--- src/rtl/cp0_pkg.sv ---
// Shared CP0 definitions for the MIPS core.
// The next-PC logic uses this package too, for the exception handler vector.
package mips_cp0_pkg;

  localparam logic [4:0] REG_SR    = 5'd12;
  localparam logic [4:0] REG_CAUSE = 5'd13;
  localparam logic [4:0] REG_EPC   = 5'd14;
  localparam logic [4:0] REG_PRID  = 5'd15;

  localparam int SR_IM_LSB     = 10;
  localparam int SR_EXL        = 1;
  localparam int SR_IE         = 0;
  localparam int CAUSE_BD      = 31;
  localparam int CAUSE_IP_LSB  = 10;
  localparam int CAUSE_EXC_LSB = 2;

  typedef enum logic [4:0] {
    EXC_INT  = 5'd0,
    EXC_ADEL = 5'd4,
    EXC_ADES = 5'd5,
    EXC_RI   = 5'd10,
    EXC_OV   = 5'd12
  } exc_code_e;

  localparam logic [31:0] HANDLER_VECTOR = 32'h0000_4180;

endpackage

--- src/rtl/cp0_if.sv ---
// Pipeline-to-CP0 signal bundle.
// The pipeline uses the master modport. CP0 uses the slave modport.
interface cp0_if;
  logic [4:0]  A1;
  logic [4:0]  A2;
  logic [31:0] DIn;
  logic        We;
  logic [31:0] PC;
  logic        BD;
  logic [4:0]  ExcCode;
  logic [5:0]  HWInt;
  logic        EXLClr;
  logic        IntReq;
  logic [31:0] EPC;
  logic [31:0] DOut;

  modport master (
    output A1, A2, DIn, We, PC, BD, ExcCode, HWInt, EXLClr,
    input  IntReq, EPC, DOut
  );

  modport slave (
    input  A1, A2, DIn, We, PC, BD, ExcCode, HWInt, EXLClr,
    output IntReq, EPC, DOut
  );
endinterface

--- src/rtl/cp0.sv ---
// Coprocessor 0: SR/Cause/EPC/PRId, interrupt and exception request, EPC capture.
// Priority at each clock edge: exception entry, then eret, then mtc0.
module cp0
  import mips_cp0_pkg::*;
#(
  parameter logic [31:0] PRID = 32'h0000_2016
) (
  input logic   clk,
  input logic   reset,
  cp0_if.slave  bus
);

  logic [5:0]  im;
  logic        exl;
  logic        ie;
  logic        bd_q;
  logic [5:0]  ip;
  logic [4:0]  exc_q;
  logic [31:0] epc_q;

  logic        int_pend;
  logic        exc_pend;
  logic [31:0] pc_aligned;
  logic [31:0] epc_entry;
  logic [31:0] sr_word;
  logic [31:0] cause_word;
  logic        unused_pc;

  assign int_pend   = (|(bus.HWInt & im)) & ie & ~exl;
  assign exc_pend   = (bus.ExcCode != EXC_INT) & ~exl;
  assign bus.IntReq = int_pend | exc_pend;

  // A victim in a delay slot resumes at its branch.
  assign pc_aligned = {bus.PC[31:2], 2'b00};
  assign epc_entry  = bus.BD ? (pc_aligned - 32'd4) : pc_aligned;
  assign unused_pc  = ^bus.PC[1:0];

  always_ff @(posedge clk or posedge reset) begin
    if (reset) begin
      im    <= '0;
      exl   <= 1'b0;
      ie    <= 1'b0;
      bd_q  <= 1'b0;
      ip    <= '0;
      exc_q <= '0;
      epc_q <= '0;
    end else begin
      ip <= bus.HWInt;
      if (bus.IntReq) begin
        exl   <= 1'b1;
        bd_q  <= bus.BD;
        exc_q <= int_pend ? EXC_INT : bus.ExcCode;
        epc_q <= epc_entry;
      end else if (bus.EXLClr) begin
        exl <= 1'b0;
      end else if (bus.We) begin
        if (bus.A2 == REG_SR) begin
          im  <= bus.DIn[SR_IM_LSB +: 6];
          exl <= bus.DIn[SR_EXL];
          ie  <= bus.DIn[SR_IE];
        end else if (bus.A2 == REG_EPC) begin
          epc_q <= {bus.DIn[31:2], 2'b00};
        end
      end
    end
  end

  assign sr_word    = {16'b0, im, 8'b0, exl, ie};
  assign cause_word = {bd_q, 15'b0, ip, 3'b0, exc_q, 2'b00};
  assign bus.EPC    = epc_q;

  always_comb begin
    bus.DOut = '0;
    case (bus.A1)
      REG_SR:    bus.DOut = sr_word;
      REG_CAUSE: bus.DOut = cause_word;
      REG_EPC:   bus.DOut = epc_q;
      REG_PRID:  bus.DOut = PRID;
      default:   bus.DOut = '0;
    endcase
  end

endmodule
--- src/flat_wrapper.sv ---
// flat-port wrapper written by rule: the top's interface ports become plain ports
module cp0_flat import mips_cp0_pkg::*;
#(
  parameter logic [31:0] PRID = 32'h0000_2016
)
  (clk, reset, bus_A1, bus_A2, bus_DIn, bus_We, bus_PC, bus_BD, bus_ExcCode, bus_HWInt, bus_EXLClr, bus_IntReq, bus_EPC, bus_DOut);
  cp0_if bus_i ();
  input logic clk;
  input logic reset;
  input wire logic [$bits(bus_i.A1)-1:0] bus_A1;
  input wire logic [$bits(bus_i.A2)-1:0] bus_A2;
  input wire logic [$bits(bus_i.DIn)-1:0] bus_DIn;
  input wire logic [$bits(bus_i.We)-1:0] bus_We;
  input wire logic [$bits(bus_i.PC)-1:0] bus_PC;
  input wire logic [$bits(bus_i.BD)-1:0] bus_BD;
  input wire logic [$bits(bus_i.ExcCode)-1:0] bus_ExcCode;
  input wire logic [$bits(bus_i.HWInt)-1:0] bus_HWInt;
  input wire logic [$bits(bus_i.EXLClr)-1:0] bus_EXLClr;
  output wire logic [$bits(bus_i.IntReq)-1:0] bus_IntReq;
  output wire logic [$bits(bus_i.EPC)-1:0] bus_EPC;
  output wire logic [$bits(bus_i.DOut)-1:0] bus_DOut;
  assign bus_i.A1 = bus_A1;
  assign bus_i.A2 = bus_A2;
  assign bus_i.DIn = bus_DIn;
  assign bus_i.We = bus_We;
  assign bus_i.PC = bus_PC;
  assign bus_i.BD = bus_BD;
  assign bus_i.ExcCode = bus_ExcCode;
  assign bus_i.HWInt = bus_HWInt;
  assign bus_i.EXLClr = bus_EXLClr;
  assign bus_IntReq = bus_i.IntReq;
  assign bus_EPC = bus_i.EPC;
  assign bus_DOut = bus_i.DOut;
  cp0 #(.PRID(PRID)) u_core (.clk(clk), .reset(reset), .bus(bus_i));
endmodule
--- config.mk ---
export PLATFORM = ihp-sg13g2
export DESIGN_NAME = cp0_flat
export DESIGN_NICKNAME = d
export VERILOG_FILES = /design/src/rtl/cp0_pkg.sv /design/src/rtl/cp0_if.sv /design/src/rtl/cp0.sv /design/src/flat_wrapper.sv
export SDC_FILE = /design/constraint.sdc
export NUM_CORES = 1
export LEC_CHECK = 0
export BUFFER_PORTS_ARGS = -buffer_cell sg13g2_buf_2
export CORE_ASPECT_RATIO = 0.7
export CORE_MARGIN = 24
export CORE_UTILIZATION = 45
export CTS_CLUSTER_SIZE = 8
export DETAILED_ROUTE_END_ITERATION = 8
export PLACE_DENSITY = 0.73
export SLEW_MARGIN = 10
export SYNTH_ARGS = -nofsm -noshare
export SYNTH_HDL_FRONTEND = slang
export SYNTH_SLANG_ARGS = --single-unit
--- constraint.sdc ---
create_clock -name clk -period 2.9 [get_ports clk]
set_input_delay 0 -clock clk [delete_from_list [all_inputs] [get_ports clk]]
set_output_delay 0 -clock clk [all_outputs]
set_load 0.01 [all_outputs]
==> Yosys cells after proc, flatten, opt, wreduce, memory -nomap -nowiden <==
Index checks and enable logic that the tools add are counted.
{ "totals": {"register_bits": 52, "latchBits": 0, "ram_bits": 0, "rom_bits": 0, "input_bits": 90, "out_inout_bits": 65, "mem_count": 0} }
{ "classes": {"addsub": 1, "n_mul": 0, "n_div": 0, "magnitude_cmp": 0, "n_eq_ne": 8, "shift": 0, "n_mux": 12, "bitwise": 8, "reduce_logical": 9} }
{ "ops": {"columns": ["cell", "count"], "rows": [
  ["$mux W32", 6],
  ["$pmux W32 S4", 1],
  ["$sub A32 B3 Y32 const B", 1],
  ["$eq A5 B4 Y1 const B", 6],
  ["$reduce_and A4 Y1", 2],
  ["$and A6 B6 Y6", 1],
  ["$reduce_bool A3 Y1", 2],
  ["$reduce_or A6 Y1", 1],
  ["$mux W5", 1],
  ["$reduce_bool A5 Y1", 1],
  ["$mux W1", 4],
  ["$reduce_bool A2 Y1", 2],
  ["$and A1 B1 Y1", 3],
  ["$not A1 Y1", 3],
  ["$ne A2 B1 Y1 const B", 1],
  ["$ne A2 B2 Y1 const B", 1],
  ["$reduce_and A2 Y1", 1],
  ["$or A1 B1 Y1", 1]
]} }

==> Logic depth before layout (Yosys ltp) <==
Gate-level depths: netlist of run 1.
{ "depth": {"word_depth": 7, "depth_mapped": 7} }

==> Worst setup path after synthesis of run 1 <==
No wires, ideal clock.
{ "synth_path": {"path_kind": "register to register", "start": "register u_core.im[3]", "end": "register u_core.ie", "setup_ps": 122, "t_arrival_ps": 962, "required_ps": 2778, "path_slack_ps": 1816, "path_stages_with_launch": 8, "n_path_buf": 2, "period_less_slack_ps": 1084, "path_cell_list": "dfrbpq_1 -> a22oi_1 -> nand3_1 -> a21oi_1 -> buf_2 -> and2_1 -> buf_1 -> mux2_1"} }
{ "synth_between": {"elab_chain_cells": 7} }
{ "synth_lines": {"columns": ["item", "line_no", "source"], "rows": [
  ["from (decl)", "cp0.sv:13", "logic [5:0] im;"],
  ["from (signal assigned)", "cp0.sv:58", "im <= bus.DIn[SR_IM_LSB +: 6];"],
  ["$and A6 B6 Y6", "cp0.sv:29", "assign int_pend = (|(bus.HWInt & im)) & ie & ~exl;"],
  ["$reduce_or A6 Y1", "cp0.sv:29", null],
  ["$and A1 B1 Y1 (2 in a row)", "cp0.sv:29", null],
  ["$or A1 B1 Y1", "cp0.sv:31", "assign bus.IntReq = int_pend | exc_pend;"],
  ["$not A1 Y1 (no source line)", null, null],
  ["$reduce_and A4 Y1 (no source line)", null, null],
  ["to (signal assigned)", "cp0.sv:60", "ie <= bus.DIn[SR_IE];"],
  ["to (decl)", "cp0.sv:15", "logic ie;"]
]} }
No other way between the ends.
A chain may end at the register's enable or synchronous reset.

==> Final worst setup path of run 1 <==
{ "layout_path": {"start": "input bus_HWInt[1]", "end": "register u_core.epc_q[11] (netlist: u_core.bus.EPC[11])"} }
{ "layout_between": {"elab_chain_cells": 7} }
{ "layout_lines": {"columns": ["item", "line_no", "source"], "rows": [
  ["from (decl)", "flat_wrapper.sv:17", "input wire logic [$bits(bus_i.HWInt)-1:0] bus_HWInt;"],
  ["$and A6 B6 Y6 (*)", "cp0.sv:29", null],
  ["$reduce_or A6 Y1 (*)", "cp0.sv:29", null],
  ["$and A1 B1 Y1 (*) (2 in a row)", "cp0.sv:29", null],
  ["$or A1 B1 Y1 (*)", "cp0.sv:31", null],
  ["$ne A2 B2 Y1 (no source line), or another cell as far along", null, null],
  ["$reduce_and A4 Y1 (no source line)", null, null],
  ["to (signal assigned)", "cp0.sv:53", "epc_q <= epc_entry;"],
  ["to (signal assigned)", "cp0.sv:62", "epc_q <= {bus.DIn[31:2], 2'b00};"],
  ["to (decl)", "cp0.sv:19", "logic [31:0] epc_q;"]
]} }
Every way passes the cells marked *; elsewhere a longest branch is shown, timed or not.

==> flow_metrics.py, run 1 <==
metrics = {
    "critical_path": {
        "timing.critical_path.to_type": "flip-flop",
        "critical_path.startpoint": "bus_HWInt[1]",
        "rrSetupSlack_ns": 1.22,
        "critical_path.n_buffers_inverters": 4,
        "critPathRequiredTime_ns": 3.02,
        "worst_r2r_startpoint": "u_core.im[1]$_DFFE_PP0P_",
        "timing.critical_path.slowest_cell_delay_ns": 0.36,
        "critical_path.most_common_cell": "sg13g2_buf_1",
        "worst_setup_path_start_kind": "input port",
        "path_max_fanout": 8,
        "cp_cell_sequence": "dlygate4sd3_1, buf_2, a22oi_1, nand3_1, a21oi_1, buf_1, buf_1, mux2_1",
        "reg2reg_to": "u_core.bus.EPC[11]$_DFFE_PP0P_",
        "worstSetupPathType": "in2reg",
        "crit_slowest_cell": "sg13g2_dlygate4sd3_1",
        "timing.critical_path.max_delay_family": "buffers and inverters",
        "worst_ep_arrival_time_ns": 1.80,
        "rr_worst_depth": 6,
    },
    "yosys": {
        "ys_seq_area_frac": 0.4222,
        "post_synthesis_mean_instance_area_um2": 18.25,
        "synth-main-ff-cell": "sg13g2_dfrbpq_1",
        "post_synth_and_or_nand_nor_area_fraction": 0.1883,
        "synth.cell_area_um2": 5802,
        "synthXorXnorAreaFrac": 0.06505,
        "synthesis.yosys.warnings": 1,
        "ys_top_cells_by_count": "72 x sg13g2_mux2_1, 50 x sg13g2_dfrbpq_1, 23 x sg13g2_xor2_1, 19 x sg13g2_and2_1, 18 x sg13g2_nand2_1",
        "ys_ff_latch": 50,
        "multiplexer_share_of_the_synthesized_area": 0.2252,
        "synth_largest_area_cell": "sg13g2_dfrbpq_1",
        "post_synth_main_area_contributors": "sg13g2_dfrbpq_1 42%, sg13g2_mux2_1 23%, sg13g2_xor2_1 5.8%",
        "synth_top_cell_area_share": 0.4222,
        "syn_inst": 318,
        "yosys.cell_count.top_type": "sg13g2_mux2_1",
        "main_combinational_cell_family_by_area_after_synthesis": "multiplexers",
        "synthDistinctLibCells": 30,
        "synth-compound-area-share": 0.05777,
    },
    "worst_hold_path": {
        "min_delay_worst_endpoint": "u_core.bus.EPC[27]$_DFFE_PP0P_",
        "min_from": "bus_PC[27]",
        "hold_depth": 3,
        "hold_wc_path_type": "in2reg",
    },
    "global_routing": {
        "antenna_found_initial": 0,
        "first_global_vias": 3223,
        "grt-ovfl-total": 0,
        "grt_first_pass_wirelength_mm": 22.39,
        "grt_start_max_net_pins": 9,
        "grt.total_usage": 0.07679,
    },
    "cts": {
        "cts.root.buffer_cell": "sg13g2_buf_4",
        "clk_pin_slew_worst_paths_ns": 0.05,
        "post_cts_hold_buffer_count": 19,
        "clock_sinks": 50,
        "postCtsResizedCells": 0,
        "cts-htree-levels": 3,
        "worstSkewPairLatency_ns": 0.23,
        "cts.repair_timing.setup_buffer_count": 0,
        "cts_buffers": 9,
        "tritoncts": "built",
        "bufs_on_longest_clock_path": 2,
    },
    "drt": {
        "drt_wl_total_mm": 15.42,
        "metal2_length_mm": 7.941,
        "route.detailed.drc": 0,
        "antenna_violating_nets_post_route": 0,
        "post_drt_wl_per_cell_um": 30.29,
        "dr.pass1.iters": 4,
        "wl_metal3_mm": 7.265,
        "num_vias": 2914,
        "route.metal4.wl_um": 212,
        "drt_iter0_markers": 139,
        "vias_per_cell": 5.725,
    },
    "floorplan": {
        "dieWidth_um": 183.7,
        "dieHeight_um": 143.0,
        "initial_core_util": 0.4725,
        "num_rows": 24,
        "fp.coreArea_um2": 12280,
        "die_area_um2": 26270,
        "num_tap_cells": 0,
        "floorplan.io_pins": 155,
    },
    "sta": {
        "final_period_minus_worst_setup_slack_ns": 1.685,
        "worst_slew_pin_slew_ns": 0.3843,
        "finalCritPeriodShare": 0.5811,
        "setup_slack_ns": 1.215,
        "setup_total_negative_slack_ns": 0,
        "fanout_violations": 0,
        "timing.clock.skew_ns": 0.004619,
        "max-slew-margin-rel": 0.8467,
        "slew_viol_final": 0,
        "finalSetupViolCount": 0,
        "setup_repair_after_global_routing_missed_its_margin": "false",
        "max_freq_mhz": 593.4,
        "number_of_failing_hold_endpoints_at_the_final_stage": 0,
    },
    "final_layout": {
        "nNetsFinal": 595,
        "nFillCells": 647,
        "flow.area_growth_from_synthesis_pct": 31.61,
        "layout-drive-gt1-share": 0.3340,
        "n_antenna_cell": 0,
    },
    "power_and_ir_drop": {
        "leakagePower_nw": 341.6,
        "power-per-cell-area_nw_per_um2": 329.5,
        "vdd_drop_max_mv": 4.123,
    },
    "flow_run": {
        "cap_violations": 0,
    },
    "place": {
        "port_buffers": 150,
        "dp.final_hpwl_mm": 12.88,
        "globalplace.congestion": 0.5714,
        "dp_slack_ns": 1.217,
    },
    "status": {
        "status": "complete, no violations",
    },
}
## worst max path at each step
stage,endpoint,slack [ns],cells after the start
2_1_floorplan,u_core.bd_q$_DFFE_PP0P_,1.82,1
3_3_place_gp,u_core.bus.EPC[17]$_DFFE_PP0P_,1.21,6
3_5_place_dp,u_core.bus.EPC[16]$_DFFE_PP0P_,1.22,6
4_1_cts,u_core.bus.EPC[14]$_DFFE_PP0P_,1.21,6
5_1_grt,u_core.bus.EPC[12]$_DFFE_PP0P_,1.08,6
6_report,u_core.bus.EPC[11]$_DFFE_PP0P_,1.21,8
## final cells by class
cell class | instances | area [µm²] | share of cell area
flip-flops and latches | 50 | 2449 | 0.3207
tie cells | 2 | 14.52 | 0.001901
clock buffers | 9 | 130.6 | 0.01711
multi-input cells | 240 | 3112 | 0.4075
clock inverters | 6 | 32.66 | 0.004277
inverters | 7 | 38.10 | 0.004989
repair buffers | 195 | 1860 | 0.2435
## sequential cells by signal (all words and copies together), names as in the netlist
name and cells:
u_core.bd_q 1, u_core.ie 1, u_core.bus.EPC 30, u_core.exc_q 5
u_core.exl 1, u_core.im 6, u_core.ip 6
## report_power, final
| group | switching (W) | internal [W] |
|---|---|---|
| logic | 0.000336 | 0.000474 |
| clock network | 0.000158 | 0.000121 |
| registers | 0.000128 | 0.00130 |
## through the flow
step | cells | hold slack [ns] | area (µm²) | power [W] | utilization
6_report | 509 | 0.02702 | 7637 | 0.002516 | 0.6219
5_1_grt | 509 | 0.005760 | 7637 | 0.002645 | 0.6219
3_3_place_gp | 475 | 0.09762 | 7163 | 0.002227 | 0.5833
2_1_floorplan | 319 | 0.03223 | 5810 | 0.001896 | -
3_5_place_dp | 475 | 0.09977 | 7163 | 0.002240 | 0.5833
4_1_cts | 509 | 0.01274 | 7637 | 0.002534 | 0.6219
## worst reg2reg max path: stages, from the launching register on
cell and delay, ns:
sg13g2_dfrbpq_1 0.20, sg13g2_a22oi_1 0.12, sg13g2_nand3_1 0.18, sg13g2_a21oi_1 0.33, sg13g2_buf_1 0.26, sg13g2_buf_1 0.27
sg13g2_mux2_1 0.21
## layout by cell type (no fill, tap or decap), drive strengths merged
| cell type | count |
|---|---|
| a21o | 2 |
| a21oi | 8 |
| a221oi | 1 |
| a22oi | 13 |
| and2 | 19 |
| buf | 185 |
| dfrbpq | 50 |
| dlygate4sd3 | 19 |
| inv | 13 |
| mux2 | 72 |
| nand2 | 18 |
| nand2b | 6 |
| nand3 | 2 |
| nand3b | 1 |
| nor2 | 17 |
| nor2b | 6 |
| nor3 | 13 |
| nor4 | 13 |
| o21ai | 9 |
| or2 | 5 |
| or3 | 3 |
| or4 | 6 |
| tielo | 2 |
| xnor2 | 3 |
| xor2 | 23 |
## layer usage
| metal | up-vias | part of all wire | GRT usage |
|---|---|---|---|
| Metal3 | 37 | 0.47 | 0.1331 |
| Metal2 | 1350 | 0.52 | 0.1795 |
| Metal5 | - | 0 | 0 |
| Metal1 | 1527 | - | - |
| Metal4 | 0 | 0.014 | 0 |
## kinds of logic after synthesis
| family | after synthesis |
|---|---|
| muxes | 72 |
| AOI/OAI and AO/OA | 33 |
| and+or+nand+nor | 109 |
| xor gates and xnor gates | 26 |
| other | 1 |
| DFF | 50 |
| buffers and inverters | 27 |
Note: power is estimated with default switching activity, not from simulation.
==> run 2: changes to the inputs <==
- clock period: 2.9 -> 1.7 ns (I/O delays scaled with it)
==> run 2 against run 1 <==
Compared with the run above: final area up 1.3%; power is 72% higher; clock power rose by 73%.
==> flow_metrics.py, run 2 (synthesis results as in run 1) <==
metrics = {
    "status": {
        "status": "complete, no violations",
    },
    "final_layout": {
        "nNetsFinal": 605,
        "most_frequent_standard_cell_in_the_layout_excluding_fill_and_tap_cells": "sg13g2_buf_2",
        "nFillCells": 637,
        "n_antenna_cell": 0,
        "sequential_cell_area_um2": 2449,
        "layout-drive-gt1-share": 0.3372,
        "flow.area_growth_from_synthesis_pct": 33.36,
        "max_ffs_per_register": 30,
        "multi_input_area_um2": 3112,
        "layout_common_cells": "153 x sg13g2_buf_2, 72 x sg13g2_mux2_1, 50 x sg13g2_dfrbpq_1, 30 x sg13g2_buf_1, 23 x sg13g2_xor2_1",
    },
    "sta": {
        "number_of_failing_hold_endpoints_at_the_final_stage": 0,
        "finalSetupViolCount": 0,
        "setup_total_negative_slack_ns": 0,
        "max-slew-margin-rel": 0.8836,
        "slew_viol_final": 0,
        "max_freq_mhz": 683.8,
        "setup_repair_after_global_routing_missed_its_margin": "false",
        "setup_slack_ns": 0.2375,
        "finalCritPeriodShare": 0.8603,
        "worst_slew_pin_slew_ns": 0.2918,
        "fanout_violations": 0,
        "timing.clock.skew_ns": 0.008087,
        "final_period_minus_worst_setup_slack_ns": 1.462,
    },
    "critical_path": {
        "worstSetupPathType": "in2reg",
        "rrSetupSlack_ns": 0.32,
        "worst_r2r_startpoint": "u_core.im[1]$_DFFE_PP0P_",
        "reg2reg_to": "u_core.bus.EPC[24]$_DFFE_PP0P_",
        "worst_ep_arrival_time_ns": 1.58,
        "path_max_fanout": 8,
        "critPathRequiredTime_ns": 1.82,
        "timing.critical_path.to_type": "flip-flop",
        "crit_end": "u_core.bus.EPC[12]$_DFFE_PP0P_",
        "rr_worst_depth": 6,
        "worst_setup_path_start_kind": "input port",
        "critical_path.startpoint": "bus_PC[2]",
    },
    "cts": {
        "worstSkewPairLatency_ns": 0.23,
        "tritoncts": "built",
        "cts.repair_timing.setup_buffer_count": 0,
        "clk_pin_slew_worst_paths_ns": 0.05,
        "cts.root.buffer_cell": "sg13g2_buf_4",
        "postCtsResizedCells": 0,
        "cts-htree-levels": 3,
        "clock_sinks": 50,
        "post_cts_hold_buffer_count": 19,
        "bufs_on_longest_clock_path": 2,
        "cts_buffers": 9,
    },
    "floorplan": {
        "num_tap_cells": 0,
        "fp.coreArea_um2": 12280,
        "initial_core_util": 0.4725,
        "dieWidth_um": 183.7,
        "dieHeight_um": 143.0,
        "num_rows": 24,
        "die_area_um2": 26270,
        "floorplan.io_pins": 155,
    },
    "place": {
        "dp.final_hpwl_mm": 13.29,
        "globalplace.congestion": 0.5763,
        "dp_slack_ns": 0.2968,
        "port_buffers": 150,
    },
    "drt": {
        "wl_metal3_mm": 7.396,
        "route.detailed.drc": 0,
        "drt_wl_total_mm": 15.98,
        "post_drt_wl_per_cell_um": 30.78,
        "dr.pass1.iters": 4,
        "vias_per_cell": 5.692,
        "antenna_violating_nets_post_route": 0,
        "drt_iter0_markers": 160,
        "route.metal4.wl_um": 81,
        "num_vias": 2954,
        "metal2_length_mm": 8.498,
    },
    "global_routing": {
        "grt.total_usage": 0.08058,
        "antenna_found_initial": 0,
        "grt-ovfl-total": 0,
        "first_global_vias": 3257,
        "grt_start_max_net_pins": 9,
        "grt_first_pass_wirelength_mm": 23.37,
    },
    "power_and_ir_drop": {
        "vdd_drop_max_mv": 5.423,
        "power-per-cell-area_nw_per_um2": 560.7,
        "leakagePower_nw": 336.4,
    },
    "flow_run": {
        "cap_violations": 0,
    },
    "worst_hold_path": {
        "hold_wc_path_type": "in2async",
    },
}
-- run 2: stage by stage --
stage | std cells | utilization | instance area (µm²) | power (W) | hold WS, ns
CTS | 518 | 0.6288 | 7722 | 0.004376 | 0.0001451
floorplan | 319 | - | 5810 | 0.003235 | 0.03223
detailed placement | 484 | 0.5903 | 7249 | 0.003861 | 0.09984
global placement | 484 | 0.5903 | 7249 | 0.003815 | 0.09757
finish | 519 | 0.6302 | 7738 | 0.004339 | 0.01398
global route | 519 | 0.6302 | 7738 | 0.004578 | 0.003080
-- run 2: final cells by class --
cell class / count / area share
Multi-Input combinational cell: 240 / 0.4021
Timing Repair Buffer: 205 / 0.2535
Sequential cell: 50 / 0.3165
Clock inverter: 6 / 0.004220
Tie cell: 2 / 0.001876
Inverter: 7 / 0.004924
Clock buffer: 9 / 0.01688
-- run 2: power breakdown --
group / switching (W) / internal [W]
Combinational: 0.000589 / 0.000823
Clock: 0.000277 / 0.000206
Sequential: 0.000227 / 0.00222
-- run 2: critical path: stages --
cell and delay, ns:
sg13g2_dlygate4sd3_1 0.36, sg13g2_buf_2 0.08, sg13g2_nand2b_2 0.17, sg13g2_or4_1 0.29, sg13g2_buf_1 0.17, sg13g2_buf_1 0.12, sg13g2_nor4_1 0.14, sg13g2_xor2_1 0.14
sg13g2_mux2_1 0.10
-- run 2: how the worst min path moves through the flow --
stage                                     endpoint  cells past startpoint  slack (ns)
global route        u_core.bus.EPC[17]$_DFFE_PP0P_                      3       0.003
global placement            u_core.ip[2]$_DFF_PP0_                      1         0.1
floorplan                   u_core.ip[0]$_DFF_PP0_                      0        0.03
finish              u_core.bus.EPC[16]$_DFFE_PP0P_                      2        0.01
CTS                 u_core.bus.EPC[16]$_DFFE_PP0P_                      2      0.0001
detailed placement          u_core.ip[3]$_DFF_PP0_                      1         0.1
-- run 2: layer usage --
layer / vias up / share of wire / track usage
Metal1: 1554 / - / -
Metal2: 1371 / 0.53 / 0.1951
Metal3: 29 / 0.46 / 0.1346
Metal4: 0 / 0.0051 / 0
Metal5: - / 0 / 0
